[src/rtl/out_port_fifo_pkg.sv]
// Shared processor constants for the OUT-port FIFO: word width, depth and derived widths.
package out_port_fifo_pkg;

  localparam int WORD_W         = 16;
  localparam int OUT_FIFO_DEPTH = 4;
  localparam int OUT_FIFO_PTR_W = $clog2(OUT_FIFO_DEPTH);
  localparam int OUT_FIFO_CNT_W = OUT_FIFO_PTR_W + 1;

endpackage

[src/rtl/out_fifo_ram.sv]
// FIFO storage array: synchronous write, asynchronous read, no reset on contents.
module out_fifo_ram
  import out_port_fifo_pkg::*;
#(
  parameter int WIDTH = WORD_W,
  parameter int DEPTH = OUT_FIFO_DEPTH,
  parameter int AW    = $clog2(DEPTH)
) (
  input  logic             clk,
  input  logic             we,
  input  logic [AW-1:0]    waddr,
  input  logic [WIDTH-1:0] wdata,
  input  logic [AW-1:0]    raddr,
  output logic [WIDTH-1:0] rdata
);

  logic [WIDTH-1:0] mem [DEPTH];

  always_ff @(posedge clk) begin
    if (we) mem[waddr] <= wdata;
  end

  assign rdata = mem[raddr];

endmodule

[src/rtl/out_port_fifo.sv]
// Processor OUT-port FIFO, first-word-fall-through, with legacy last-word mirror.
// Optional sticky overflow flag enabled by defining OUT_FIFO_OVERFLOW_FLAG_EN.
module out_port_fifo
  import out_port_fifo_pkg::*;
#(
  parameter int WIDTH = WORD_W,
  parameter int DEPTH = OUT_FIFO_DEPTH
) (
  input  logic                     clk,
  input  logic                     rst,
  input  logic                     wr_en,
  input  logic [WIDTH-1:0]         wr_data,
  output logic                     out_valid,
  input  logic                     out_ready,
  output logic [WIDTH-1:0]         out_data,
  output logic [WIDTH-1:0]         out_last,
  output logic                     full,
  output logic                     empty,
  output logic [$clog2(DEPTH):0]   count,
  input  logic                     ovf_clr,
  output logic                     overflow
);

  localparam int PW = $clog2(DEPTH);
  localparam int CW = PW + 1;

  logic [PW-1:0]    wr_ptr;
  logic [PW-1:0]    rd_ptr;
  logic [WIDTH-1:0] head;
  logic             push;
  logic             pop;
  logic             drop;

  assign empty     = (count == '0);
  assign full      = (count == CW'(DEPTH));
  assign out_valid = !empty;
  assign pop       = out_valid && out_ready;
  // A pop frees a slot in the same cycle, so a full FIFO can still take a write.
  assign push      = wr_en && (!full || pop);
  assign drop      = wr_en && full && !pop;

  out_fifo_ram #(
    .WIDTH (WIDTH),
    .DEPTH (DEPTH),
    .AW    (PW)
  ) u_ram (
    .clk   (clk),
    .we    (push),
    .waddr (wr_ptr),
    .wdata (wr_data),
    .raddr (rd_ptr),
    .rdata (head)
  );

  assign out_data = empty ? '0 : head;

  always_ff @(posedge clk or posedge rst) begin
    if (rst) begin
      wr_ptr   <= '0;
      rd_ptr   <= '0;
      count    <= '0;
      out_last <= '0;
    end else begin
      if (push) begin
        wr_ptr   <= wr_ptr + 1'b1;
        out_last <= wr_data;
      end
      if (pop) rd_ptr <= rd_ptr + 1'b1;
      if (push && !pop)      count <= count + 1'b1;
      else if (pop && !push) count <= count - 1'b1;
    end
  end

`ifdef OUT_FIFO_OVERFLOW_FLAG_EN
  // A drop in the same cycle as a clear leaves the flag set.
  always_ff @(posedge clk or posedge rst) begin
    if (rst)          overflow <= 1'b0;
    else if (drop)    overflow <= 1'b1;
    else if (ovf_clr) overflow <= 1'b0;
  end
`else
  logic unused_ovf;
  assign unused_ovf = ovf_clr ^ drop;
  assign overflow   = 1'b0;
`endif

endmodule

[config.mk]
export PLATFORM = ihp-sg13g2
export DESIGN_NAME = out_port_fifo
export DESIGN_NICKNAME = d
export VERILOG_FILES = /design/src/rtl/out_port_fifo_pkg.sv /design/src/rtl/out_fifo_ram.sv /design/src/rtl/out_port_fifo.sv
export SDC_FILE = /design/constraint.sdc
export NUM_CORES = 1
export LEC_CHECK = 0
export ABC_CLOCK_PERIOD_IN_PS = 1400
export BUFFER_PORTS_ARGS = -buffer_cell sg13g2_buf_4
export CAP_MARGIN = 20
export CELL_PAD_IN_SITES_DETAIL_PLACEMENT = 0
export CELL_PAD_IN_SITES_GLOBAL_PLACEMENT = 1
export CORE_ASPECT_RATIO = 0.7
export CORE_MARGIN = 20
export CORE_UTILIZATION = 35
export CTS_BUF_LIST = sg13g2_buf_8 sg13g2_buf_16
export DETAILED_ROUTE_END_ITERATION = 8
export GPL_ROUTABILITY_DRIVEN = 1
export HOLD_SLACK_MARGIN = 0.08
export PLACE_DENSITY = 0.63
export SYNTH_ARGS = -nofsm -noshare
export SYNTH_HDL_FRONTEND = slang
export SYNTH_SLANG_ARGS = --single-unit
[constraint.sdc]
create_clock -name clk -period 1.4 [get_ports clk]
set_clock_uncertainty 0.05 [all_clocks]
set_input_delay 0.21 -clock clk [delete_from_list [all_inputs] [get_ports clk]]
set_output_delay 0.21 -clock clk [all_outputs]
set_load 0.03 [all_outputs]
### Word-level counts from Yosys, hierarchy flattened

Memories as Yosys holds them, arrays and structs flattened.
Cells that the tools add are included.

| word-level totals | value |
|---|---|
| register bits after elaboration | 23 |
| memory bits (writable) | 64 |
| bits of input ports | 21 |
| output and inout port bits | 39 |
| logic and storage cells | 26 |
| memories | 1 |

| cells by class | value |
|---|---|
| $add $sub $neg | 4 |
| eq/ne operators | 1 |
| mux-type cells | 5 |
| reductions and logical operators | 11 |

Memory list:

| name | words | width | rd ports | clocked after memory_dff | wr ports | RTL line | RTL |
|---|---|---|---|---|---|---|---|
| u_ram.mem | 4 | 16 | 1 | 0 | 1 | out_fifo_ram.sv:17 | `logic [WIDTH-1:0] mem [DEPTH];` |

Operator list:

| operator | number |
|---|---|
| $mux 16 | 1 |
| $mux 3 | 2 |
| $add 2x1->2 const B | 2 |
| $logic_and 1x1->1 | 4 |
| $logic_not 1->1 | 4 |
| $add 3x1->3 const B | 1 |
| $eq 3x3->1 const B | 1 |
| $logic_not 3->1 | 1 |
| $sub 3x1->3 const B | 1 |
| $mux 1 | 2 |
| $reduce_bool 2->1 | 1 |
| $logic_or 1x1->1 | 1 |

### Longest topological paths before layout

Gate-level depths: netlist of the first run.

| depth | value |
|---|---|
| word-level depth | 9 |
| gate-level depth with buffers | 7 |
| mapped depth without buffers | 5 |

### Cells and area by module

A second synthesis of the first run with hierarchy kept.

| unflattened totals | value |
|---|---|
| cells, all modules | 257 |
| area total of the unflattened synthesis | 7170.5 µm² |

Modules (own cells, without submodules):

| module | instances | cells an instance | area an instance (µm²) | sequential area each (µm²) |
|---|---|---|---|---|
| out_fifo_ram | 1 | 161 | 5136.6 | 3135.3 |
| out_port_fifo | 1 | 96 | 2033.9 | 1126.7 |

### Worst setup path after synthesis of the first run

Ideal clock, no wire load.

| timing | value |
|---|---|
| path kind | register -> output |
| start | reg count[0] |
| end | out out_data[10] |
| data arrival time | 1.318 ns |
| data required time | 1.140 ns |
| path slack | -0.178 ns |
| cell stages (with the launch flop) | 7 |
| path buffers | 2 |
| cells stage by stage | dfrbpq_1 buf_8 or2_2 nor2_1 inv_1 buf_1 and2_1 |

| on the way | value |
|---|---|
| cells in the longest elaborated chain, start to end | 2 |

Ends and longest elaborated chain:

| what | RTL line | RTL |
|---|---|---|
| start: declaration | out_port_fifo.sv:19 | `output logic [$clog2(DEPTH):0] count,` |
| start signal: assignment | out_port_fifo.sv:69 | `if (push && !pop) count <= count + 1'b1;` |
| start signal: assignment | out_port_fifo.sv:70 | `else if (pop && !push) count <= count - 1'b1;` |
| $logic_not 3->1 | out_port_fifo.sv:34 | `assign empty = (count == '0);` |
| via empty | out_port_fifo.sv:18 | `output logic empty,` |
| $mux 16 | out_port_fifo.sv:55 | `assign out_data = empty ? '0 : head;` |
| end: declaration | out_port_fifo.sv:15 | `output logic [WIDTH-1:0] out_data,` |

The timed path passes the listed nets, and every way through them passes these cells.

### Final worst setup path of the first run

| timing | value |
|---|---|
| start | reg rd_ptr[0] |
| end | out out_data[5] |

| on the way | value |
|---|---|
| cells in the longest elaborated chain, start to end | 2 |

Ends and longest elaborated chain:

| what | RTL line | RTL |
|---|---|---|
| start: declaration | out_port_fifo.sv:28 | `logic [PW-1:0] rd_ptr;` |
| start signal: assignment | out_port_fifo.sv:68 | `if (pop) rd_ptr <= rd_ptr + 1'b1;` |
| $mem_v2 4x16 | n/a |  |
| $mux 16 | out_port_fifo.sv:55 |  |

No other way between the ends.

==> results.sh, run 1 <==
export IMPL_outcome="finished, violations left"
export IMPL_cts_buffers_inserted=17
export IMPL_rr_startpoint="count[0]$_DFFE_PP0P_"
export IMPL_setup_viol=0
export IMPL_fmax_mhz=739
export IMPL_antenna_found_initial=0
export IMPL_port_buffers=57
export IMPL_slew_limit_headroom_pct=91.2
export IMPL_rows=30
export IMPL_wl_per_cell_microns=28.5
export IMPL_r2r_end="out_last[11]$_DFFE_PP0P_"
export IMPL_period_needed_ns=1.35
export IMPL_gp_congestion=0.495
export IMPL_die_area_sq_mm=0.0334
export IMPL_nets=449
export IMPL_ir_drop_mv=16.7
export IMPL_antenna_left=0
export IMPL_initial_core_util_pct=36.8
export IMPL_ys_seq_elements=87
export IMPL_drcViolationCount=0
export IMPL_reg2reg_setup_slack_ns=0.13
export IMPL_dp_hpwl_microns=9230
export IMPL_start_kind="register"
export IMPL_cp_end_kind="output port"
export IMPL_core_area_sq_mm=0.0193
export IMPL_syn_cell_area_sq_mm=0.00709
export IMPL_grt_pass1_vias=2660
export IMPL_period_share_pct=96.7
export IMPL_fillers=1037
export IMPL_synth_top_cells_by_area="dfrbpq_1, mux2_1, mux4_1"
export IMPL_boundaryPins=60
export IMPL_dr_pass1_iters=4
export IMPL_yosysSeqAreaShare_pct=60.1
export IMPL_area_growth_pct=34.8
export IMPL_first_iter_violations=57
export IMPL_taps=0
export IMPL_whs_path_depth=3
export IMPL_path_max_fanout=8
export IMPL_crit_arrival_ns=1.09
export IMPL_cp_required_ns=1.14
export IMPL_hold_viol_final=0
export IMPL_critPathKind="reg -> out"
export IMPL_synth_top_area_share_pct=60.1
export IMPL_grt_start_max_net_pins=17
export IMPL_yosysTopAreaCell="dfrbpq_1"
export IMPL_min_from="out_ready"
export IMPL_grt_total_usage_pct=5.22
export IMPL_worstHoldEndpoint="rd_ptr[1]$_DFFE_PP0P_"
export IMPL_placedCellCount=389
export IMPL_rsz0062_at_grt="false"
export IMPL_ys_types=25
export IMPL_clk_pin_slew_ns=0.03
export IMPL_p_leak_nw=690
export IMPL_cts_tree="done"
export IMPL_drv_fanout=1
export IMPL_dr_total_vias=2334
export IMPL_mostFrequentLayoutCells="dfrbpq_1, mux2_1, tiehi"
export IMPL_insertion_delay_ns=0.30
export IMPL_layout_commonest_cell="dfrbpq_1"
export IMPL_reg2reg_depth=6
export IMPL_netlist_instances=256
export IMPL_cap_violations=0
export IMPL_yosysWarningCount=1
export IMPL_finalWirelength_microns=12400
export IMPL_grt_ovfl_total=0
export IMPL_critPathLaunch="rd_ptr[0]$_DFFE_PP0P_"
export IMPL_powerDensity_mw_per_mm2=1210
export IMPL_htree_levels=4
export IMPL_fin_util_pct=49.6
export IMPL_synth_area_per_cell_sq_um=27.7
export IMPL_cts_path_max_buffers=2
export IMPL_n_antenna_cell=0
export IMPL_failed_checks="max-fanout violations"
export IMPL_min_path_type="in -> reg"
export IMPL_final_cell_count_no_fill=435
export IMPL_maxSlewViolCount=0
export IMPL_grt_pass1_wl_microns=19100
export IMPL_cts_sinks=87
export IMPL_fp_dieH_microns=159
export IMPL_vias_per_cell=5.37
export IMPL_worst_slew_pin_slew_ns=0.220
export IMPL_root_buffer="buf_8"
export IMPL_drive_gt1_share_pct=23.0
export IMPL_die_x_microns=210
sequential cells by signal (all words and copies together), names as in the netlist:
register / flops
rd_ptr: 2
wr_ptr: 2
out_last: 16
count: 3
u_ram.mem: 64
Yosys cell counts:
master    count
nor2_1        2
xnor2_1       3
buf_1         4
nand2b_1      3
mux2_1       80
a221oi_1      1
dfrbpq_1     87
nand3_1       2
buf_4         2
tiehi         1
and2_1       18
tielo         1
nand3b_1      1
inv_1         6
buf_2         3
nor3_2        4
buf_8         5
or2_2         1
nand4_1       1
nand2_1       2
nor2b_1       2
a21oi_1       2
mux4_1       16
xor2_1        1
o21ai_1       8
cells by family after synthesis:
group	share of synthesized area, %
AO/OA/AOI/OAI	1.48
other	0.205
flip-flops	60.1
multiplexers	29.1
XOR/XNOR	0.819
AND/OR/NAND/NOR	5.01
buffers and inverters	3.33
metal layers:
metal   vias to the layer above  wire length (microns)  GRT usage (%)
Metal4                        0                     10              0
Metal2                     1034                   6350           11.5
Metal3                        4                   6060           9.59
Metal5                        -                      0              0
Metal1                     1296                      -              -
power breakdown:
part | total [mW] | internal, mW | switching, mW
Clock | 2.51 | 1.73 | 0.783
Sequential | 5.23 | 4.84 | 0.381
Combinational | 3.79 | 2.16 | 1.63
Total | 11.5 | 8.74 | 2.79
area by class of cell:
cell class	count	area (sq um)	area share (%)
multi-input combinational	147	2580	27.0
tie	65	472	4.93
sequential	87	4270	44.6
clock buffer	17	749	7.84
inverter	6	34.5	0.361
timing repair buffer	104	1410	14.7
clock inverter	9	49.0	0.512
worst max-delay path by stage:
stage,to,cells past startpoint,slack [ns]
global route,out_data[5],6,0.0007
global placement,u_ram.mem[3][7]$_DFFE_PP_,7,0.07
CTS,out_data[5],4,0.03
detailed placement,u_ram.mem[0][1]$_DFFE_PP_,7,0.006
finish,out_data[5],4,0.05
floorplan,u_ram.mem[0][0]$_DFFE_PP_,7,-0.02
worst max-delay path, stage by stage (launching register included):
cell and delay [ns]:
dfrbpq_2 0.22, buf_8 0.12, mux4_1 0.25, and2_1 0.10, buf_4 0.10
through the flow:
| stage | area [sq um] | worst slack [ns] | power [mW] | setup TNS [ns] | hold slack [ns] |
|---|---|---|---|---|---|
| after floorplan | 7560 | -0.0166 | 7.76 | -0.166 | 0.249 |
| after global placement | 8440 | 0.0738 | 9.00 | 0 | 0.259 |
| after detailed placement | 8440 | 0.00558 | 9.03 | 0 | 0.260 |
| after CTS | 9550 | 0.0337 | 11.7 | 0 | 0.0960 |
| after global routing | 9560 | 0.000660 | 12.0 | 0 | 0.112 |
| final | 9560 | 0.0461 | 11.5 | 0 | 0.0955 |
what timing repair did:
action / 4_1_cts / 5_1_grt
hold endpoints to repair: 76 / 0
setup buffers: 2 / 1
hold buffers: 17 / 0
pin swaps: 0 / 1
resized for setup: 7 / 0
endpoints found under the setup margin: 16 / 4
No activity file was read; power rests on OpenSTA's default activity.
==> run 2, diff against run 1 <==
- MAX_ROUTING_LAYER: not set -> Metal4
==> run 2 against run 1 <==
Compared with the run above:
- the run still ends with max-fanout violations unresolved
- clock power barely moved
- count of clock-buffer cells in the layout did not move
- setup slack improved by 0.0065 ns
- cell area did not move
- flip-flop and latch count did not move
- sequential share of layout area did not move
- worst hold slack improved by 0.0030 ns
- fmax rose by 0.48%
- largest cell class unchanged
- largest power group unchanged
- highest routed layer unchanged
==> results.sh, run 2 (synthesized netlist as in run 1, its figures left out) <==
export IMPL_whs_ns=0.0985
export IMPL_antenna_left=0
export IMPL_cpMaxStageDelayCell="mux4_1"
export IMPL_cts_buffers_inserted=17
export IMPL_fp_dieH_microns=159
export IMPL_pre_cts_ws_ns=0.00558
export IMPL_crit_arrival_ns=1.09
export IMPL_cts_tree="done"
export IMPL_fin_util_pct=49.6
export IMPL_drv_fanout=1
export IMPL_hold_viol_final=0
export IMPL_dp_hpwl_microns=9230
export IMPL_cp_required_ns=1.14
export IMPL_start_kind="register"
export IMPL_area_growth_pct=34.8
export IMPL_finalWirelength_microns=12400
export IMPL_slew_limit_headroom_pct=91.5
export IMPL_placed_cell_area_sq_mm=0.00844
export IMPL_largest_register_ff_count=64
export IMPL_maxSlewViolCount=0
export IMPL_mostFrequentLayoutCells="dfrbpq_1, mux2_1, tiehi"
export IMPL_grt_ovfl_total=0
export IMPL_worstPathBufferInverterCount=2
export IMPL_period_needed_ns=1.35
export IMPL_period_share_pct=96.2
export IMPL_n_antenna_cell=0
export IMPL_taps=0
export IMPL_reg_top3="u_ram.mem: 64 flops, out_last: 16 flops, count: 3 flops"
export IMPL_failed_checks="max-fanout violations"
export IMPL_initial_core_util_pct=36.8
export IMPL_dr_wl_metal3_microns=6150
export IMPL_cts_path_max_buffers=2
export IMPL_max_stage_delay_ns=0.25
export IMPL_setup_viol=0
export IMPL_powerDensity_mw_per_mm2=1210
export IMPL_design_area_sq_mm=0.00956
export IMPL_layout_commonest_cell="dfrbpq_1"
export IMPL_dr_total_vias=2338
export IMPL_top_register="u_ram.mem"
export IMPL_core_area_sq_mm=0.0193
export IMPL_grt_start_max_net_pins=17
export IMPL_wl_metal4_microns=4
export IMPL_die_x_microns=210
export IMPL_fmax_mhz=742
export IMPL_drive_gt1_share_pct=23.0
export IMPL_clk_pin_slew_ns=0.03
export IMPL_boundaryPins=60
export IMPL_wirelength_metal2_microns=6240
export IMPL_ir_drop_mv=16.6
export IMPL_cts_sinks=87
export IMPL_min_path_type="in -> reg"
export IMPL_worst_slew_pin_slew_ns=0.214
export IMPL_rsz0062_at_grt="true"
export IMPL_path_delay_family="multiplexers"
export IMPL_htree_levels=4
export IMPL_critPathKind="reg -> out"
export IMPL_insertion_delay_ns=0.29
export IMPL_dr_pass1_iters=4
export IMPL_nets=449
export IMPL_grt_total_usage_pct=7.26
export IMPL_cp_end_kind="output port"
export IMPL_wl_per_cell_microns=28.5
export IMPL_antenna_found_initial=0
export IMPL_root_buffer="buf_8"
export IMPL_vias_per_cell=5.37
export IMPL_rows=30
export IMPL_fin_ws_ns=0.0526
export IMPL_die_area_sq_mm=0.0334
export IMPL_grt_pass1_vias=2679
export IMPL_first_iter_violations=54
export IMPL_gp_congestion=0.611
export IMPL_path_max_fanout=8
export IMPL_outcome="finished, violations left"
export IMPL_p_leak_nw=690
export IMPL_cap_violations=0
export IMPL_grt_pass1_wl_microns=19200
export IMPL_port_buffers=57
export IMPL_path_cells="buf_8 -> mux4_1 -> and2_1 -> buf_4"
export IMPL_drcViolationCount=0
[run 2: cell counts in the layout (fill, tap and decap cells not counted)]
No cell type changed its count.
[run 2: cell type report]
| cell class | instances | area, sq um |
|---|---|---|
| multi-input cells | 147 | 2580 |
| repair buffers | 104 | 1410 |
| clock inverters | 9 | 49.0 |
| fillers | 1037 | 9710 |
| tie cells | 65 | 472 |
| clock buffers | 17 | 749 |
| inverters | 6 | 34.5 |
| flip-flops and latches | 87 | 4270 |
[run 2: path summary, 6_finish.rpt]
| kind | startpoint | endpoint | slack, ns | depth (start not counted) |
|---|---|---|---|---|
| setup / recovery | rd_ptr[0]$_DFFE_PP0P_ | out_data[5] | 0.05 | 4 |
| hold / removal | out_ready | rd_ptr[1]$_DFFE_PP0P_ | 0.1 | 3 |
| setup reg to reg | count[0]$_DFFE_PP0P_ | out_last[11]$_DFFE_PP0P_ | 0.13 | 6 |
| hold reg to reg | u_ram.mem[3][2]$_DFFE_PP_ | u_ram.mem[3][2]$_DFFE_PP_ | 0.27 | 1 |
| max in group asynchronous | rst | wr_ptr[1]$_DFFE_PP0P_ | 0.81 | 3 |
| min in group asynchronous | rst | rd_ptr[0]$_DFFE_PP0P_ | 0.21 | 2 |
[run 2: per-layer routing]
| metal | part of all wire [%] | GRT usage, % |
|---|---|---|
| Metal3 | 50 | 9.61 |
| Metal4 | 0.032 | 0 |
| Metal2 | 50 | 11.5 |
| Metal5 | 0 | - |
[run 2: worst register-to-register path: stages (launching register included)]
cell and delay [ns]:
dfrbpq_2 0.19, or2_2 0.14, o21ai_1 0.13, buf_2 0.18, buf_2 0.19, buf_8 0.13, mux2_1 0.16
[run 2: stage by stage]
stage	setup TNS, ns	std cells	total power [mW]
5_1_grt	-0.00223	435	12.0
3_5_place_dp	0	389	9.03
4_1_cts	0	434	11.7
2_1_floorplan	-0.166	319	7.76
6_report	0	435	11.5
3_3_place_gp	0	389	9.00
[run 2: repair_timing]
| action | in CTS | in global routing |
|---|---|---|
| resized for setup | 7 | 0 |
| setup endpoints to repair | 16 | 6 |
| setup buffers | 2 | 1 |
| hold buffers | 17 | 0 |
| endpoints found under the hold margin | 76 | 0 |
| pin swaps | 0 | 1 |
[run 2: where the power goes]
group | total [mW] | internal (mW) | switching (mW)
registers | 5.22 | 4.84 | 0.380
clock network | 2.51 | 1.73 | 0.778
logic | 3.80 | 2.16 | 1.63
==> run 3, diff against run 2 <==
- CORE_MARGIN: 20 -> 24
==> run 3 against run 2 <==
Compared with the run above:
- the flow still finishes with violations (max-fanout violations)
- critical path depth stayed put
- critical endpoint is now out_data[3]
- cell count up 1.1%
- die area increased by 9.0%
- worst hold slack better by 0.019 ns
==> results.sh, run 3 (synthesized netlist as in run 1, its figures left out) <==
export IMPL_nets=454
export IMPL_fmax_mhz=747
export IMPL_antenna_left=0
export IMPL_placedCellCount=394
export IMPL_cpMaxStageDelayCell="dfrbpq_2"
export IMPL_period_share_pct=95.6
export IMPL_vias_per_cell=5.41
export IMPL_final_cell_count_no_fill=440
export IMPL_grt_pass1_vias=2761
export IMPL_path_common_cell="buf_8"
export IMPL_cp_required_ns=1.14
export IMPL_drv_fanout=1
export IMPL_whs_ns=0.117
export IMPL_wl_per_cell_microns=28.7
export IMPL_grt_ovfl_total=0
export IMPL_n_antenna_cell=0
export IMPL_clock_power_share_pct=21.6
export IMPL_max_stage_delay_ns=0.24
export IMPL_die_area_sq_mm=0.0365
export IMPL_taps=0
export IMPL_p_int_mw=8.82
export IMPL_p_leak_nw=688
export IMPL_seq_power_share_pct=45.0
export IMPL_min_path_type="in -> reg"
export IMPL_cts_path_max_buffers=2
export IMPL_top_register="u_ram.mem"
export IMPL_path_delay_family="flip-flops"
export IMPL_core_area_sq_mm=0.0193
export IMPL_setup_tns_ns=0
export IMPL_finalWirelength_microns=12600
export IMPL_design_area_sq_mm=0.00963
export IMPL_slew_limit_headroom_pct=89.7
export IMPL_critPathKind="reg -> out"
export IMPL_start_kind="register"
export IMPL_outcome="finished, violations left"
export IMPL_whs_path_depth=3
export IMPL_failed_checks="max-fanout violations"
export IMPL_dr_total_vias=2381
export IMPL_port_buffers=57
export IMPL_grt_start_max_net_pins=17
export IMPL_period_needed_ns=1.34
export IMPL_htree_levels=4
export IMPL_die_x_microns=218
export IMPL_dp_hpwl_microns=9700
export IMPL_first_iter_violations=86
export IMPL_ir_drop_mv=19.2
export IMPL_rows=30
export IMPL_setup_viol=0
export IMPL_grt_total_usage_pct=6.81
export IMPL_layout_commonest_cell="dfrbpq_1"
export IMPL_p_sw_mw=2.80
export IMPL_fp_dieH_microns=167
export IMPL_initial_core_util_pct=36.8
export IMPL_cp_end_kind="output port"
export IMPL_placed_cell_area_sq_mm=0.00849
export IMPL_crit_arrival_ns=1.08
export IMPL_fillers=1033
export IMPL_cap_violations=0
export IMPL_cts_buffers_inserted=17
export IMPL_gp_congestion=0.611
export IMPL_cts_sinks=87
export IMPL_path_cells="buf_8 -> mux4_1 -> and2_2 -> buf_8"
export IMPL_dr_pass1_iters=4
export IMPL_hold_viol_final=0
export IMPL_cts_tree="done"
export IMPL_root_buffer="buf_8"
export IMPL_rsz0062_at_grt="true"
export IMPL_largest_register_ff_count=64
export IMPL_area_growth_pct=35.8
export IMPL_antenna_found_initial=0
export IMPL_power_frac_comb_pct=33.4
export IMPL_boundaryPins=60
export IMPL_worstPathBufferInverterCount=2
export IMPL_switching_share_pct=24.1
export IMPL_reg_top3="u_ram.mem: 64 flops, out_last: 16 flops, count: 3 flops"
export IMPL_mostFrequentLayoutCells="dfrbpq_1, mux2_1, tiehi"
export IMPL_powerDensity_mw_per_mm2=1210
export IMPL_path_max_fanout=5
export IMPL_grt_pass1_wl_microns=19600
export IMPL_worst_slew_pin_slew_ns=0.259
export IMPL_drcViolationCount=0
export IMPL_cp_depth=4
export IMPL_reg2reg_depth=6
export IMPL_clk_pin_slew_ns=0.03
export IMPL_maxSlewViolCount=0
export IMPL_insertion_delay_ns=0.30
export IMPL_drive_gt1_share_pct=22.7
run 3: layer usage:
layer / wire length [microns] / global-route usage, %
Metal2: 6230 / 10.9
Metal3: 6370 / 8.91
Metal4: 36 / 0
Metal5: 0 / -
run 3: final cells by class:
cell class	count	area, sq um	area share [%]
clock buffer	17	749	7.78
clock inverter	9	49.0	0.509
inverter	6	38.1	0.396
multi-input combinational	147	2590	26.8
sequential	87	4270	44.3
tie	65	472	4.90
timing repair buffer	109	1470	15.3
run 3: path summary, 6_finish.rpt:
path	start	to	slack (ns)
hold reg to reg	u_ram.mem[2][7]$_DFFE_PP_	u_ram.mem[2][7]$_DFFE_PP_	0.26
min in group asynchronous	rst	rd_ptr[0]$_DFFE_PP0P_	0.26
max in group asynchronous	rst	out_last[0]$_DFFE_PP0P_	0.71
setup / recovery	rd_ptr[0]$_DFFE_PP0P_	out_data[3]	0.06
hold / removal	out_ready	count[0]$_DFFE_PP0P_	0.12
setup reg to reg	count[1]$_DFFE_PP0P_	u_ram.mem[0][0]$_DFFE_PP_	0.16
run 3: worst register-to-register path, delay by kind of cell, from the launching register on:
| kind | cells | stage delay (ns) |
|---|---|---|
| mux | 1 | 0.20 |
| flops | 1 | 0.19 |
| buf+inv | 2 | 0.34 |
| compound gates | 1 | 0.09 |
| simple gates | 2 | 0.25 |
run 3: per-stage QoR:
step | util (%) | total power, mW | setup WS, ns
after floorplan | - | 7.76 | -0.0166
after CTS | 49.7 | 11.7 | -0.0148
final | 50.0 | 11.6 | 0.0614
after global routing | 50.0 | 12.2 | -0.0177
after detailed placement | 44.1 | 9.11 | 0.0375
after global placement | 44.1 | 9.09 | 0.0582
run 3: power by group through the flow:
stage / sequential, mW / clock (mW) / combinational, mW
floorplan: 5.21 / 0 / 2.54
global placement: 5.27 / 0 / 3.82
detailed placement: 5.27 / 0 / 3.83
CTS: 5.25 / 2.56 / 3.89
global route: 5.34 / 2.66 / 4.20
finish: 5.23 / 2.51 / 3.89
run 3: repair_timing:
action / CTS / global route
hold buffers: 17 / 0
setup endpoints to repair: 16 / 14
gates resized for setup: 5 / 5
pin swaps: 1 / 1
setup buffers: 0 / 3
hold endpoints to repair: 81 / 0
